**src/rtl/keypad_pkg.sv**
```systemverilog
// keypad_pkg: shared constants, key index-to-code mapping and scan FSM states
// for the keypad scanner slice.
package keypad_pkg;

  localparam logic [3:0] KEY_IDLE  = 4'hE;
  localparam logic [3:0] KEY_RESET = 4'hF;

  typedef enum logic {
    S_DRIVE,
    S_EVAL
  } scan_state_t;

  // Key index is row*4 + col on the physical matrix:
  //   1 2 3 A / 4 5 6 B / 7 8 9 C / * 0 # D
  function automatic logic [3:0] key_code(input logic [3:0] idx);
    logic [3:0] code;
    case (idx)
      4'd0:    code = 4'd1;
      4'd1:    code = 4'd2;
      4'd2:    code = 4'd3;
      4'd3:    code = 4'hA;
      4'd4:    code = 4'd4;
      4'd5:    code = 4'd5;
      4'd6:    code = 4'd6;
      4'd7:    code = 4'hB;
      4'd8:    code = 4'd7;
      4'd9:    code = 4'd8;
      4'd10:   code = 4'd9;
      4'd11:   code = 4'hC;
      4'd12:   code = KEY_IDLE;
      4'd13:   code = 4'd0;
      4'd14:   code = KEY_RESET;
      default: code = 4'hD;
    endcase
    return code;
  endfunction

endpackage

```
**src/rtl/keypad_scanner_if.sv**
```systemverilog
// keypad_scanner_if: the keyPress interface between the scanner (master)
// and the game controller (slave).
interface keypad_scanner_if;
  logic [3:0] keyPress;
  logic       key_valid;
  logic       key_strobe;

  modport master (output keyPress, output key_valid, output key_strobe);
  modport slave  (input  keyPress, input  key_valid, input  key_strobe);
endinterface

```
**src/rtl/keypad_debounce.sv**
```systemverilog
// keypad_debounce: commits a scan candidate once it has been seen on
// DEBOUNCE_SCANS consecutive scans. Optional auto-repeat strobes are built
// when KEYPAD_AUTOREPEAT_EN is defined.
module keypad_debounce
  import keypad_pkg::*;
#(
  parameter int unsigned DEBOUNCE_SCANS = 4
`ifdef KEYPAD_AUTOREPEAT_EN
  , parameter int unsigned REPEAT_SCANS = 200
`endif
) (
  input  logic       clk,
  input  logic       reset,
  input  logic       eval,
  input  logic       cand_valid,
  input  logic [3:0] cand_idx,
  output logic [3:0] code,
  output logic       valid,
  output logic       strobe
);

  localparam int unsigned SW = $clog2(DEBOUNCE_SCANS + 1);

  logic [SW-1:0] stable, stable_n;
  logic          prev_v;
  logic [3:0]    prev_i;
  logic          com_v;
  logic [3:0]    com_i;
  logic          same, differs, commit, rep_fire;

  // Next stable count and the commit decision for the scan being evaluated.
  always_comb begin
    same    = (cand_valid == prev_v) && (!cand_valid || (cand_idx == prev_i));
    differs = (cand_valid != com_v) || (cand_valid && (cand_idx != com_i));
    if (!same)
      stable_n = SW'(1);
    else if (stable == SW'(DEBOUNCE_SCANS))
      stable_n = stable;
    else
      stable_n = stable + SW'(1);
    commit = eval && (stable_n == SW'(DEBOUNCE_SCANS)) && differs;
  end

`ifdef KEYPAD_AUTOREPEAT_EN
  localparam int unsigned RW = (REPEAT_SCANS > 1) ? $clog2(REPEAT_SCANS) : 1;
  logic [RW-1:0] rep;

  assign rep_fire = eval && !commit && com_v && (rep == RW'(REPEAT_SCANS - 1));

  // Count evaluated scans while a real key stays committed.
  always_ff @(posedge clk or negedge reset) begin
    if (!reset)
      rep <= '0;
    else if (eval) begin
      if (commit || rep_fire || !com_v)
        rep <= '0;
      else
        rep <= rep + RW'(1);
    end
  end
`else
  assign rep_fire = 1'b0;
`endif

  // Candidate history, committed key and registered outputs.
  always_ff @(posedge clk or negedge reset) begin
    if (!reset) begin
      stable <= '0;
      prev_v <= 1'b0;
      prev_i <= '0;
      com_v  <= 1'b0;
      com_i  <= '0;
      code   <= KEY_IDLE;
      valid  <= 1'b0;
      strobe <= 1'b0;
    end else begin
      strobe <= rep_fire;
      if (eval) begin
        prev_v <= cand_valid;
        prev_i <= cand_idx;
        stable <= stable_n;
        if (commit) begin
          com_v  <= cand_valid;
          com_i  <= cand_idx;
          code   <= cand_valid ? key_code(cand_idx) : KEY_IDLE;
          valid  <= cand_valid;
          strobe <= cand_valid;
        end
      end
    end
  end

endmodule

```
**src/rtl/keypad_scanner.sv**
```systemverilog
// keypad_scanner: scans a 4x4 active-low key matrix one column at a time,
// snapshots the pressed keys and hands a single-key candidate to the
// debouncer once per scan. Auto-repeat is built with KEYPAD_AUTOREPEAT_EN.
module keypad_scanner
  import keypad_pkg::*;
#(
  parameter int unsigned SCAN_DIV       = 50000,
  parameter int unsigned DEBOUNCE_SCANS = 4
`ifdef KEYPAD_AUTOREPEAT_EN
  , parameter int unsigned REPEAT_SCANS = 200
`endif
) (
  input  logic                      clk,
  input  logic                      reset,
  input  logic [3:0]                row,
  output logic [3:0]                col,
  keypad_scanner_if.master          kp
);

  localparam int unsigned DW = $clog2(SCAN_DIV);

  logic [3:0]    row_meta, row_sync;
  scan_state_t   state;
  logic [1:0]    c;
  logic [DW-1:0] div;
  logic [15:0]   snap;
  logic [4:0]    ones;
  logic [3:0]    idx;
  logic          cand_valid;

  // Two-flop synchronizer for the asynchronous row inputs.
  always_ff @(posedge clk or negedge reset) begin
    if (!reset) begin
      row_meta <= '1;
      row_sync <= '1;
    end else begin
      row_meta <= row;
      row_sync <= row_meta;
    end
  end

  // Column drive FSM: sample rows on the last cycle of each column.
  always_ff @(posedge clk or negedge reset) begin
    if (!reset) begin
      state <= S_DRIVE;
      c     <= '0;
      div   <= '0;
      snap  <= '0;
      col   <= 4'b1110;
    end else begin
      case (state)
        S_DRIVE: begin
          if (div == DW'(SCAN_DIV - 1)) begin
            for (int unsigned r = 0; r < 4; r++)
              snap[{r[1:0], c}] <= ~row_sync[r];
            div <= '0;
            if (c == 2'd3) begin
              state <= S_EVAL;
              c     <= '0;
              col   <= 4'b1111;
            end else begin
              c   <= c + 2'd1;
              col <= ~(4'b0001 << (c + 2'd1));
            end
          end else begin
            div <= div + DW'(1);
          end
        end
        S_EVAL: begin
          state <= S_DRIVE;
          col   <= 4'b1110;
        end
        default: begin
          state <= S_DRIVE;
          col   <= 4'b1110;
        end
      endcase
    end
  end

  // Exactly one pressed key forms a candidate; '*' is folded into "none"
  // here since it reports the idle code and must never raise key_valid.
  always_comb begin
    ones = '0;
    idx  = '0;
    for (int unsigned i = 0; i < 16; i++) begin
      if (snap[i]) begin
        ones = ones + 5'd1;
        idx  = i[3:0];
      end
    end
    cand_valid = (ones == 5'd1) && !snap[12];
  end

  keypad_debounce #(
    .DEBOUNCE_SCANS (DEBOUNCE_SCANS)
`ifdef KEYPAD_AUTOREPEAT_EN
    , .REPEAT_SCANS (REPEAT_SCANS)
`endif
  ) u_debounce (
    .clk        (clk),
    .reset      (reset),
    .eval       (state == S_EVAL),
    .cand_valid (cand_valid),
    .cand_idx   (idx),
    .code       (kp.keyPress),
    .valid      (kp.key_valid),
    .strobe     (kp.key_strobe)
  );

endmodule
```
**src/flat_wrapper.sv**
```systemverilog
// flat-port wrapper written by rule: the top's interface ports become plain ports
module keypad_scanner_flat import keypad_pkg::*;
#(
  parameter int unsigned SCAN_DIV       = 50000,
  parameter int unsigned DEBOUNCE_SCANS = 4

)
  (clk, reset, row, col, kp_keyPress, kp_key_valid, kp_key_strobe);
  keypad_scanner_if kp_i ();
  input  logic clk;
  input  logic reset;
  input  logic [3:0] row;
  output logic [3:0] col;
  output wire logic [$bits(kp_i.keyPress)-1:0] kp_keyPress;
  output wire logic [$bits(kp_i.key_valid)-1:0] kp_key_valid;
  output wire logic [$bits(kp_i.key_strobe)-1:0] kp_key_strobe;
  assign kp_keyPress = kp_i.keyPress;
  assign kp_key_valid = kp_i.key_valid;
  assign kp_key_strobe = kp_i.key_strobe;
  keypad_scanner #(.SCAN_DIV(SCAN_DIV), .DEBOUNCE_SCANS(DEBOUNCE_SCANS)) u_core (.clk(clk), .reset(reset), .row(row), .col(col), .kp(kp_i));
endmodule
```
**config.mk**
```make
export PLATFORM = ihp-sg13g2
export DESIGN_NAME = keypad_scanner_flat
export DESIGN_NICKNAME = d
export VERILOG_FILES = /design/src/rtl/keypad_pkg.sv /design/src/rtl/keypad_scanner_if.sv /design/src/rtl/keypad_debounce.sv /design/src/rtl/keypad_scanner.sv /design/src/flat_wrapper.sv
export SDC_FILE = /design/constraint.sdc
export NUM_CORES = 1
export LEC_CHECK = 0
export BUFFER_PORTS_ARGS = -buffer_cell sg13g2_buf_2
export CORE_MARGIN = 24
export CORE_UTILIZATION = 51
export CTS_CLUSTER_SIZE = 5
export DETAILED_ROUTE_END_ITERATION = 8
export GPL_TIMING_DRIVEN = 0
export PLACE_DENSITY = 0.73
export SYNTH_ARGS = -nofsm -noshare
export SYNTH_HDL_FRONTEND = slang
export SYNTH_SLANG_ARGS = --single-unit
```
**constraint.sdc**
```tcl
create_clock -name clk -period 1.7 [get_ports clk]
set_input_delay 0.17 -clock clk [delete_from_list [all_inputs] [get_ports clk]]
set_output_delay 0.17 -clock clk [all_outputs]
set_load 0.02 [all_outputs]
```
Yosys cells after proc, flatten, opt, wreduce, memory -nomap -nowiden
Memories as Yosys holds them, arrays and structs flattened.
Index checks and enable logic that the tools add are counted.
- bitwise operators: 6
- add/subtract/negate cells: 18
- reductions and logical operators: 15
- multipliers: 0
- divide/modulo/power cells: 0
- equality and inequality tests: 10
- $lt $le $gt $ge: 8
- muxes and demuxes: 56
- shift operators: 1
- operators with widths (cell ; count):
    $add 5x1->5 const B ; 15
    $mux 5 ; 15
    $mux 4 ; 17
    $bwmux 16 ; 4
    $add 16x1->16 const B ; 1
    $eq 16x16->1 const B ; 1
    $mux 16 ; 1
    $lt 4x5->1 const B ; 2
    $mux 1 ; 10
    $logic_and 1x1->1 ; 9
    $demux 1 s2 ; 4
    $ge 4x1->1 const B ; 2
    $pmux 4 s2 ; 1
    $eq 3x3->1 const B ; 2
    $mux 3 ; 2
    $eq 5x1->1 const B ; 1
    $lt 2x5->1 const B ; 1
    $lt 3x5->1 const B ; 1
    $not 1->1 ; 5
    $eq 4x4->1 ; 1
    $ne 4x4->1 ; 1
    $not 4->4 ; 1
    $reduce_and 2->1 ; 2
    $shl 1x2->4 const A ; 1
    other kinds (12) ; 14
- input bits: 6
- memories: 1
- memory bits (writable): 0
- register bits after elaboration: 65
- memory bits (read-only): 64
- bits in latches: 0
- memory list (name ; words ; width ; read ports ; clocked after memory_dff ; wr ports ; RTL line ; source):
    (no name shown) ; 16 ; 4 ; 1 ; 0 ; 0 ; keypad_pkg.sv:17 ; case (idx)

Longest topological paths before layout
Gate-level depths: netlist (run 1).
- depth after elaboration: 42
- depth in mapped cells: 12
- gate-level depth less buffers: 9

Modules after synthesis
Synthesis (run 1) repeated with hierarchy kept, for this count alone.
- cells, all modules: 312
- area, all modules: 5923.9 µm²
- modules (own cells, without submodules) (module ; instances ; cells each ; seq. area each (µm²) ; area each (µm²)):
    keypad_scanner ; 1 ; 214 ; 2302.5 ; 4118.7
    keypad_debounce ; 1 ; 98 ; 881.8 ; 1805.3

Worst setup path after synthesis (run 1)
No wires, ideal clock.
- path kind: register to register
- start: register u_core.snap[1]
- end: register u_core.u_debounce.com_i[3]
- slack: -0.108 ns
- data arrival time: 1.689 ns
- stages on the path, launching flop included: 11
- buffers on the path: 1
- data required time: 1.582 ns
- clock period less this slack: 1.808 ns
- setup time: 0.118 ns
- cells stage by stage: dfrbpq_1 > xnor2_1 > xnor2_1 > xor2_1 > xnor2_1 > o21ai_1 > or4_1 > nor3_2 > mux2_2 > buf_8 > mux2_1
- cells in the longest elaborated chain, start to end: 39
- elaborated cells on any way between the ends: 60
- ends and longest elaborated chain (item ; RTL line ; source):
    start, declared ; keypad_scanner.sv:26 ; logic [15:0] snap;
    start signal, assigned by index ; keypad_scanner.sv:55 ; snap[{r[1:0], c}] <= ~row_sync[r];
    $mux 5 ; keypad_scanner.sv:87 ; if (snap[i]) begin
    $add 5x1->5 ; keypad_scanner.sv:88 ; ones = ones + 5'd1;
    $mux 5 ; keypad_scanner.sv:87 ;
    $add 5x1->5 ; keypad_scanner.sv:88 ;
    $mux 5 ; keypad_scanner.sv:87 ;
    $add 5x1->5 ; keypad_scanner.sv:88 ;
    $mux 5 ; keypad_scanner.sv:87 ;
    $add 5x1->5 ; keypad_scanner.sv:88 ;
    (+23 left out) ; - ;
    $logic_not 1->1 ; keypad_debounce.sv:33 ; same = (cand_valid == prev_v) && (!cand_valid || (cand_idx == prev_i));
    $logic_or 1x1->1 ; keypad_debounce.sv:33 ;
    $logic_and 1x1->1 ; keypad_debounce.sv:33 ;
    $mux 3 ; keypad_debounce.sv:35 ; if (!same)
    $eq 3x3->1 ; keypad_debounce.sv:41 ; commit = eval && (stable_n == SW'(DEBOUNCE_SCANS)) && differs;
    $logic_and 1x1->1 ; keypad_debounce.sv:41 ;
    $logic_and 1x1->1 (*) ; keypad_debounce.sv:41 ;
    $reduce_and 2->1 (no line) (*) ; - ;
    end signal, assigned ; keypad_debounce.sv:84 ; com_i <= cand_idx;
    end, declared ; keypad_debounce.sv:28 ; logic [3:0] com_i;
Every way passes the cells marked *; elsewhere a longest branch is shown, timed or not.
A chain may end at the register's enable or synchronous reset.

Final worst setup path (run 1)
- start: register u_core.snap[5]
- end: register u_core.u_debounce.stable[1]
- cells in the longest elaborated chain, start to end: 27
- elaborated cells on any way between the ends: 40
- ends and longest elaborated chain (item ; RTL line ; source):
    $mux 5 ; keypad_scanner.sv:87 ;
    $add 5x1->5 ; keypad_scanner.sv:88 ;
    $mux 5 ; keypad_scanner.sv:87 ;
    $add 5x1->5 ; keypad_scanner.sv:88 ;
    $mux 5 ; keypad_scanner.sv:87 ;
    $add 5x1->5 ; keypad_scanner.sv:88 ;
    $mux 5 ; keypad_scanner.sv:87 ;
    $add 5x1->5 ; keypad_scanner.sv:88 ;
    (+11 left out) ; - ;
    $add 5x1->5 ; keypad_scanner.sv:88 ;
    $mux 5 ; keypad_scanner.sv:87 ;
    $eq 5x1->1 ; keypad_scanner.sv:92 ; cand_valid = (ones == 5'd1) && !snap[12];
    $logic_and 1x1->1 ; keypad_scanner.sv:92 ;
    $logic_not 1->1 ; keypad_debounce.sv:33 ;
    $logic_or 1x1->1 ; keypad_debounce.sv:33 ;
    $logic_and 1x1->1 (*) ; keypad_debounce.sv:33 ;
    $mux 3 (*) ; keypad_debounce.sv:35 ;
    end signal, assigned ; keypad_debounce.sv:81 ; stable <= stable_n;
    end, declared ; keypad_debounce.sv:24 ; logic [SW-1:0] stable, stable_n;
Marks and branches as above.

==> flow_metrics.tcl, run 1 <==
set metrics [dict create \
    drv_cap 0 \
    area_delta_synth_final_pct 18.7 \
    clk_latency_ns 0.33 \
    status "finished, violations left" \
    syn-num-nets 390 \
    syn_area_per_cell_um2 17.0 \
    grtUsageTotal_pct 6.07 \
    cts_root_buf "buf_4" \
    nWellTaps 0 \
    antenna_found_initial 0 \
    dp_slack_ns -0.499 \
    die_h_um 161 \
    synth_comb_area_leader "simple AND/OR/NAND/NOR gates" \
    grt_max_degree 17 \
    via_per_inst 6.24 \
    drive_gt1_share_pct 19.2 \
    final_net_count 468 \
    dr_wl_metal4_um 596 \
    cp_max_fo 4 \
    grt_pass1_vias 2968 \
    synth_top_cell_by_area "dfrbpq_1" \
    synth_compound_area_share_pct 11.0 \
    core_area_um2 12400 \
    ys_ff_latch 65 \
    finalSetupViolCount 14 \
    hpwl_um 7790 \
    setup_ws_ns -0.204 \
    postRouteAntennaNets 0 \
    critical_path_class "reg -> reg" \
    worstMarginPinSlew_ns 0.301 \
    antennaDiodeCount 0 \
    finalClockSkew_ns 0.00533 \
    grt_pass1_wl_um 18100 \
    tritoncts "done" \
    initial_core_util_pct 52.8 \
    io_buffers 15 \
    drc 0 \
    p_leak_nw 341 \
    cp.arrival_ns 2.11 \
    peakVddDrop_mv 9.53 \
    yosysUniqueCellTypes 32 \
    yosysSeqAreaShare_pct 48.8 \
    gp_congestion 0.479 \
    design_area_um2 7750 \
    ys_warn_count 1 \
    wl_metal2_um 6090 \
    nFillCells 619 \
    power_density_nw_per_um2 424 \
    place_area_um2 6840 \
    fanout_violations 1 \
    cts_made_buffers 17 \
    failed_checks "max-fanout violations, negative setup slack" \
    synth_top_cell_area_share_pct 48.8 \
    min_period_ns 1.90 \
    drtIter0Drc 221 \
    clk_path_buf_depth 2 \
    crit_required_ns 1.90 \
    layout_commonest_cell "dfrbpq_1" \
    fp.dieW_um 161 \
    wire_per_inst_um 23.6 \
    final_cell_mix "dfrbpq_1, inv_1, buf_1" \
    max_freq_mhz 525 \
    cp-start-kind "flop" \
    dr_total_vias 2964 \
    num_io_pins 16 \
    rows 29 \
    fin_tns_setup_ns -2.41 \
    hp-class "reg -> reg" \
    hold_viol_final 0 \
    die_area_um2 26000 \
    synthTopCellsByArea "dfrbpq_1, mux2_1, xnor2_1" \
    dr_wl_metal3_um 4520 \
    clk_pin_slew_ns 0.03 \
    synthCells 384 \
    grt_overflow 0 \
    synth_mux_area_share_pct 8.20 \
    maxSlewHeadroom_pct 88.0 \
    netlist_area_um2 6530 \
    synthXorXnorAreaFrac_pct 6.67 \
    slew_viol_final 0 \
    post-route-period-util_pct 112 \
    wl_um 11200 \
    rsz0062_at_grt "true" \
    synthSimpleGateAreaFrac_pct 19.5 \
    rrSetupSlack_ns -0.20 \
    htree_num_levels 4 \
    dr.pass1.iters 4 \
    cts.sink_count 65 \
    endpoint_kind "flop" \
]
[cells in the mapped netlist (all sizes together)]
library cell and n:
nor4 10, or2 11, nand3b 2, a221oi 3, xor2 9, a22oi 7, nor2 24, o21ai 21
buf 19, nand2 25, dfrbpq 65, and3 4, mux2 29, xnor2 21, or4 5, nand3 16
nor3 15, nor2b 5, or3 1, nand4 3, a21o 13, inv 31, and4 2, and2 10
nand2b 6, a21oi 27
[state kept, by name (all words and copies together) (netlist names)]
signal,flops
u_core.c,2
u_core.col,4
u_core.div,16
u_core.row_meta,4
u_core.row_sync,4
u_core.snap,16
u_core.state,1
u_core.u_debounce.code,4
u_core.u_debounce.com_i,4
u_core.u_debounce.com_v,1
u_core.u_debounce.prev_i,4
u_core.u_debounce.prev_v,1
u_core.u_debounce.stable,3
u_core.u_debounce.strobe,1
[cell type report]
cell class                 instances  area, um2  area share (%)
buffer                            17        220            2.83
clock buffer                      17        392            5.06
clock inverter                    15       81.6            1.05
inverter                          31        171            2.20
multi-input combinational        269       3050            39.3
sequential                        65       3200            41.2
timing repair buffer              61        646            8.33
[per-stage QoR]
| step | power [mW] | hold slack [ns] | std cells | util [%] |
|---|---|---|---|---|
| after floorplan | 2.09 | 0.184 | 384 | - |
| after global routing | 3.38 | 0.195 | 475 | 62.7 |
| final | 3.29 | 0.192 | 475 | 62.7 |
| after CTS | 3.31 | 0.187 | 471 | 61.6 |
| after global placement | 2.11 | 0.185 | 399 | 53.9 |
| after detailed placement | 2.11 | 0.184 | 423 | 55.3 |
[report_power, final]
| part | internal, mW | total (mW) | switching, mW |
|---|---|---|---|
| clock | 0.735 | 1.19 | 0.452 |
| sequential | 2.06 | 2.06 | 0.00351 |
| combinational | 0.0119 | 0.0347 | 0.0228 |
| total | 2.81 | 3.29 | 0.479 |
[final timing paths]
| check | cells after the start | start | endpoint |
|---|---|---|---|
| worst min-delay path | 0 | u_core.row_meta[3] | u_core.row_sync[3] |
| min in group asynchronous | 3 | reset | u_core.u_debounce.stable[1] |
| worst max register to register | 11 | u_core.snap[5] | u_core.u_debounce.stable[1] |
| max in group asynchronous | 5 | reset | u_core.u_debounce.code[0] |
| worst min register to register | 0 | u_core.row_meta[3] | u_core.row_sync[3] |
| worst max-delay path | 11 | u_core.snap[5] | u_core.u_debounce.stable[1] |
[cell families (layout without fill, tap and decap cells)]
group                  after synthesis  after routing
AND/OR/NAND/NOR                    139            139
flip-flops                          65             65
buffers and inverters               50            141
multiplexers                        29             29
XOR/XNOR                            30             30
AO/OA/AOI/OAI                       71             71
[worst max-delay path, stage by stage, from the launching register on]
cell,delay (ns)
dfrbpq_2,0.21
buf_8,0.08
xnor2_1,0.09
xnor2_1,0.14
xor2_1,0.23
xnor2_1,0.15
o21ai_1,0.11
or4_1,0.22
nor3_2,0.12
buf_2,0.14
mux2_2,0.20
o21ai_1,0.09
[routing by layer]
metal	up-vias	GRT usage, %	share of wire [%]
Metal5	-	0	0
Metal4	0	0.208	5.3
Metal3	97	8.84	40
Metal2	1325	16.1	54
Metal1	1542	-	-
[repair_timing]
action,CTS,global route
pin swaps,16,22
setup buffers,13,7
setup endpoints to repair,14,24
resized for setup,30,24
hold buffers,4,0
hold endpoints to repair,4,0
Note: power is estimated with default switching activity, not from simulation.
==> inputs of run 2 (changes only) <==
--- a/config.mk
+++ b/config.mk
@@ -11,6 +11,7 @@
 export CTS_CLUSTER_SIZE = 5
 export DETAILED_ROUTE_END_ITERATION = 8
 export GPL_TIMING_DRIVEN = 0
+export MAX_ROUTING_LAYER = Metal4
 export PLACE_DENSITY = 0.73
 export SYNTH_ARGS = -nofsm -noshare
 export SYNTH_HDL_FRONTEND = slang
==> flow_metrics.tcl, run 2 (synthesized netlist as in run 1, its figures left out) <==
set metrics [dict create \
    rsz0062_at_grt "true" \
    cp-start-kind "flop" \
    clk_path_buf_depth 2 \
    cts_root_buf "buf_4" \
    finalSetupViolCount 14 \
    p_leak_nw 341 \
    setup_ws_ns -0.206 \
    clk_latency_ns 0.33 \
    largestRegisters "u_core.div (16), u_core.snap (16)" \
    rr_worst_depth 11 \
    max_freq_mhz 525 \
    rows 29 \
    die_h_um 161 \
    r2r_start "u_core.snap[5]" \
    drive_gt1_share_pct 19.2 \
    slew_viol_final 0 \
    crit_required_ns 1.90 \
    worstMarginPinSlew_ns 0.297 \
    grt_overflow 0 \
    endpoint_kind "flop" \
    dr.pass1.iters 4 \
    nWellTaps 0 \
    hold_depth 0 \
    dr_total_vias 2966 \
    clk_pin_slew_ns 0.03 \
    tritoncts "done" \
    fanout_violations 1 \
    cp_max_fo 4 \
    drv_cap 0 \
    num_io_pins 16 \
    timing.rr.end "u_core.u_debounce.stable[1]" \
    initial_core_util_pct 52.8 \
    final_net_count 468 \
    final_core_util_pct 62.7 \
    layout_commonest_cell "dfrbpq_1" \
    cts_made_buffers 17 \
    finalPower_mw 3.28 \
    cp.arrival_ns 2.11 \
    htree_num_levels 4 \
    drc 0 \
    critical_path_class "reg -> reg" \
    wl_um 11200 \
    hold_start "u_core.row_meta[3]" \
    postRouteAntennaNets 0 \
    stdcell_count 475 \
    grt_pass1_wl_um 18200 \
    gp_congestion 0.589 \
    hp-class "reg -> reg" \
    die_area_um2 26000 \
    failed_checks "max-fanout violations, negative setup slack" \
    min_to "u_core.row_sync[3]" \
    power_density_nw_per_um2 423 \
    drtIter0Drc 223 \
    wire_per_inst_um 23.6 \
    hpwl_um 7790 \
    antennaDiodeCount 0 \
    antenna_found_initial 0 \
    fp.dieW_um 161 \
    area_delta_synth_final_pct 18.7 \
    via_per_inst 6.24 \
    final_cell_mix "dfrbpq_1, inv_1, buf_1" \
    io_buffers 15 \
    status "finished, violations left" \
    min_period_ns 1.91 \
    grt_pass1_vias 2983 \
    post-route-period-util_pct 112 \
    grtUsageTotal_pct 8.41 \
    grt_max_degree 17 \
    hold_viol_final 0 \
    dp.cells 423 \
    peakVddDrop_mv 9.56 \
    finalClockSkew_ns 0.00643 \
    core_area_um2 12400 \
    cts.sink_count 65 \
    rrSetupSlack_ns -0.21 \
    maxSlewHeadroom_pct 88.1 \
]
==> run 2: cell counts in the layout (fill, tap and decap cells not counted) <==
No cell type changed its count.
==> run 2: routing by layer <==
metal   up-vias  wire length (um)  GRT usage (%)
Metal4        0               621          0.208
Metal2     1331              6010           15.9
Metal1     1541                 -              -
Metal5        -                 0              -
Metal3       94              4560           8.93
==> run 2: how the worst max path moves through the flow <==
stage,startpoint,end,slack [ns],depth (start not counted)
after floorplan,u_core.snap[0],u_core.u_debounce.com_i[3],-0.1,11
after global placement,u_core.snap[4],u_core.u_debounce.com_i[2],-0.34,12
after detailed placement,u_core.snap[5],u_core.u_debounce.com_i[3],-0.50,14
after CTS,u_core.snap[5],u_core.u_debounce.com_i[1],-0.21,14
after global routing,u_core.snap[3],u_core.u_debounce.stable[1],-0.34,12
final,u_core.snap[5],u_core.u_debounce.stable[1],-0.21,11
==> run 2: timing repair <==
item	4_1_cts	5_1_grt
setup endpoints to repair	14	24
pin swaps	16	22
hold endpoints to repair	4	0
hold buffers	4	0
setup buffers	13	7
cloned	0	0
resized for setup	30	24
==> run 2: report_power, final <==
group / total [mW] / switching [mW] / internal (mW)
Combinational: 0.0346 / 0.0227 / 0.0119
Sequential: 2.06 / 0.00346 / 2.06
Clock: 1.18 / 0.448 / 0.735
==> run 2: worst max-delay path, stage by stage, from the launching register on <==
cell	delay, ns
dfrbpq_2	0.21
buf_8	0.08
xnor2_1	0.09
xnor2_1	0.15
xor2_1	0.23
xnor2_1	0.15
o21ai_1	0.11
or4_1	0.22
nor3_2	0.11
buf_2	0.14
mux2_2	0.20
o21ai_1	0.09
==> run 2: per-stage QoR <==
step	hold slack, ns	setup TNS, ns	setup WS (ns)	area [um2]
2_1_floorplan	0.184	-0.704	-0.0988	6530
3_5_place_dp	0.184	-5.71	-0.499	6840
5_1_grt	0.195	-4.24	-0.344	7750
6_report	0.192	-2.37	-0.206	7750
4_1_cts	0.187	-2.43	-0.213	7620
3_3_place_gp	0.185	-3.50	-0.339	6670
==> run 2: area by class of cell <==
| class | instances | area, um2 |
|---|---|---|
| fillers | 619 | 4610 |
| flip-flops and latches | 65 | 3200 |
| multi-input cells | 269 | 3050 |
| repair buffers | 61 | 646 |
| clock buffers | 17 | 392 |
| plain buffers | 17 | 220 |
| inverters | 31 | 171 |
| clock inverters | 15 | 81.6 |
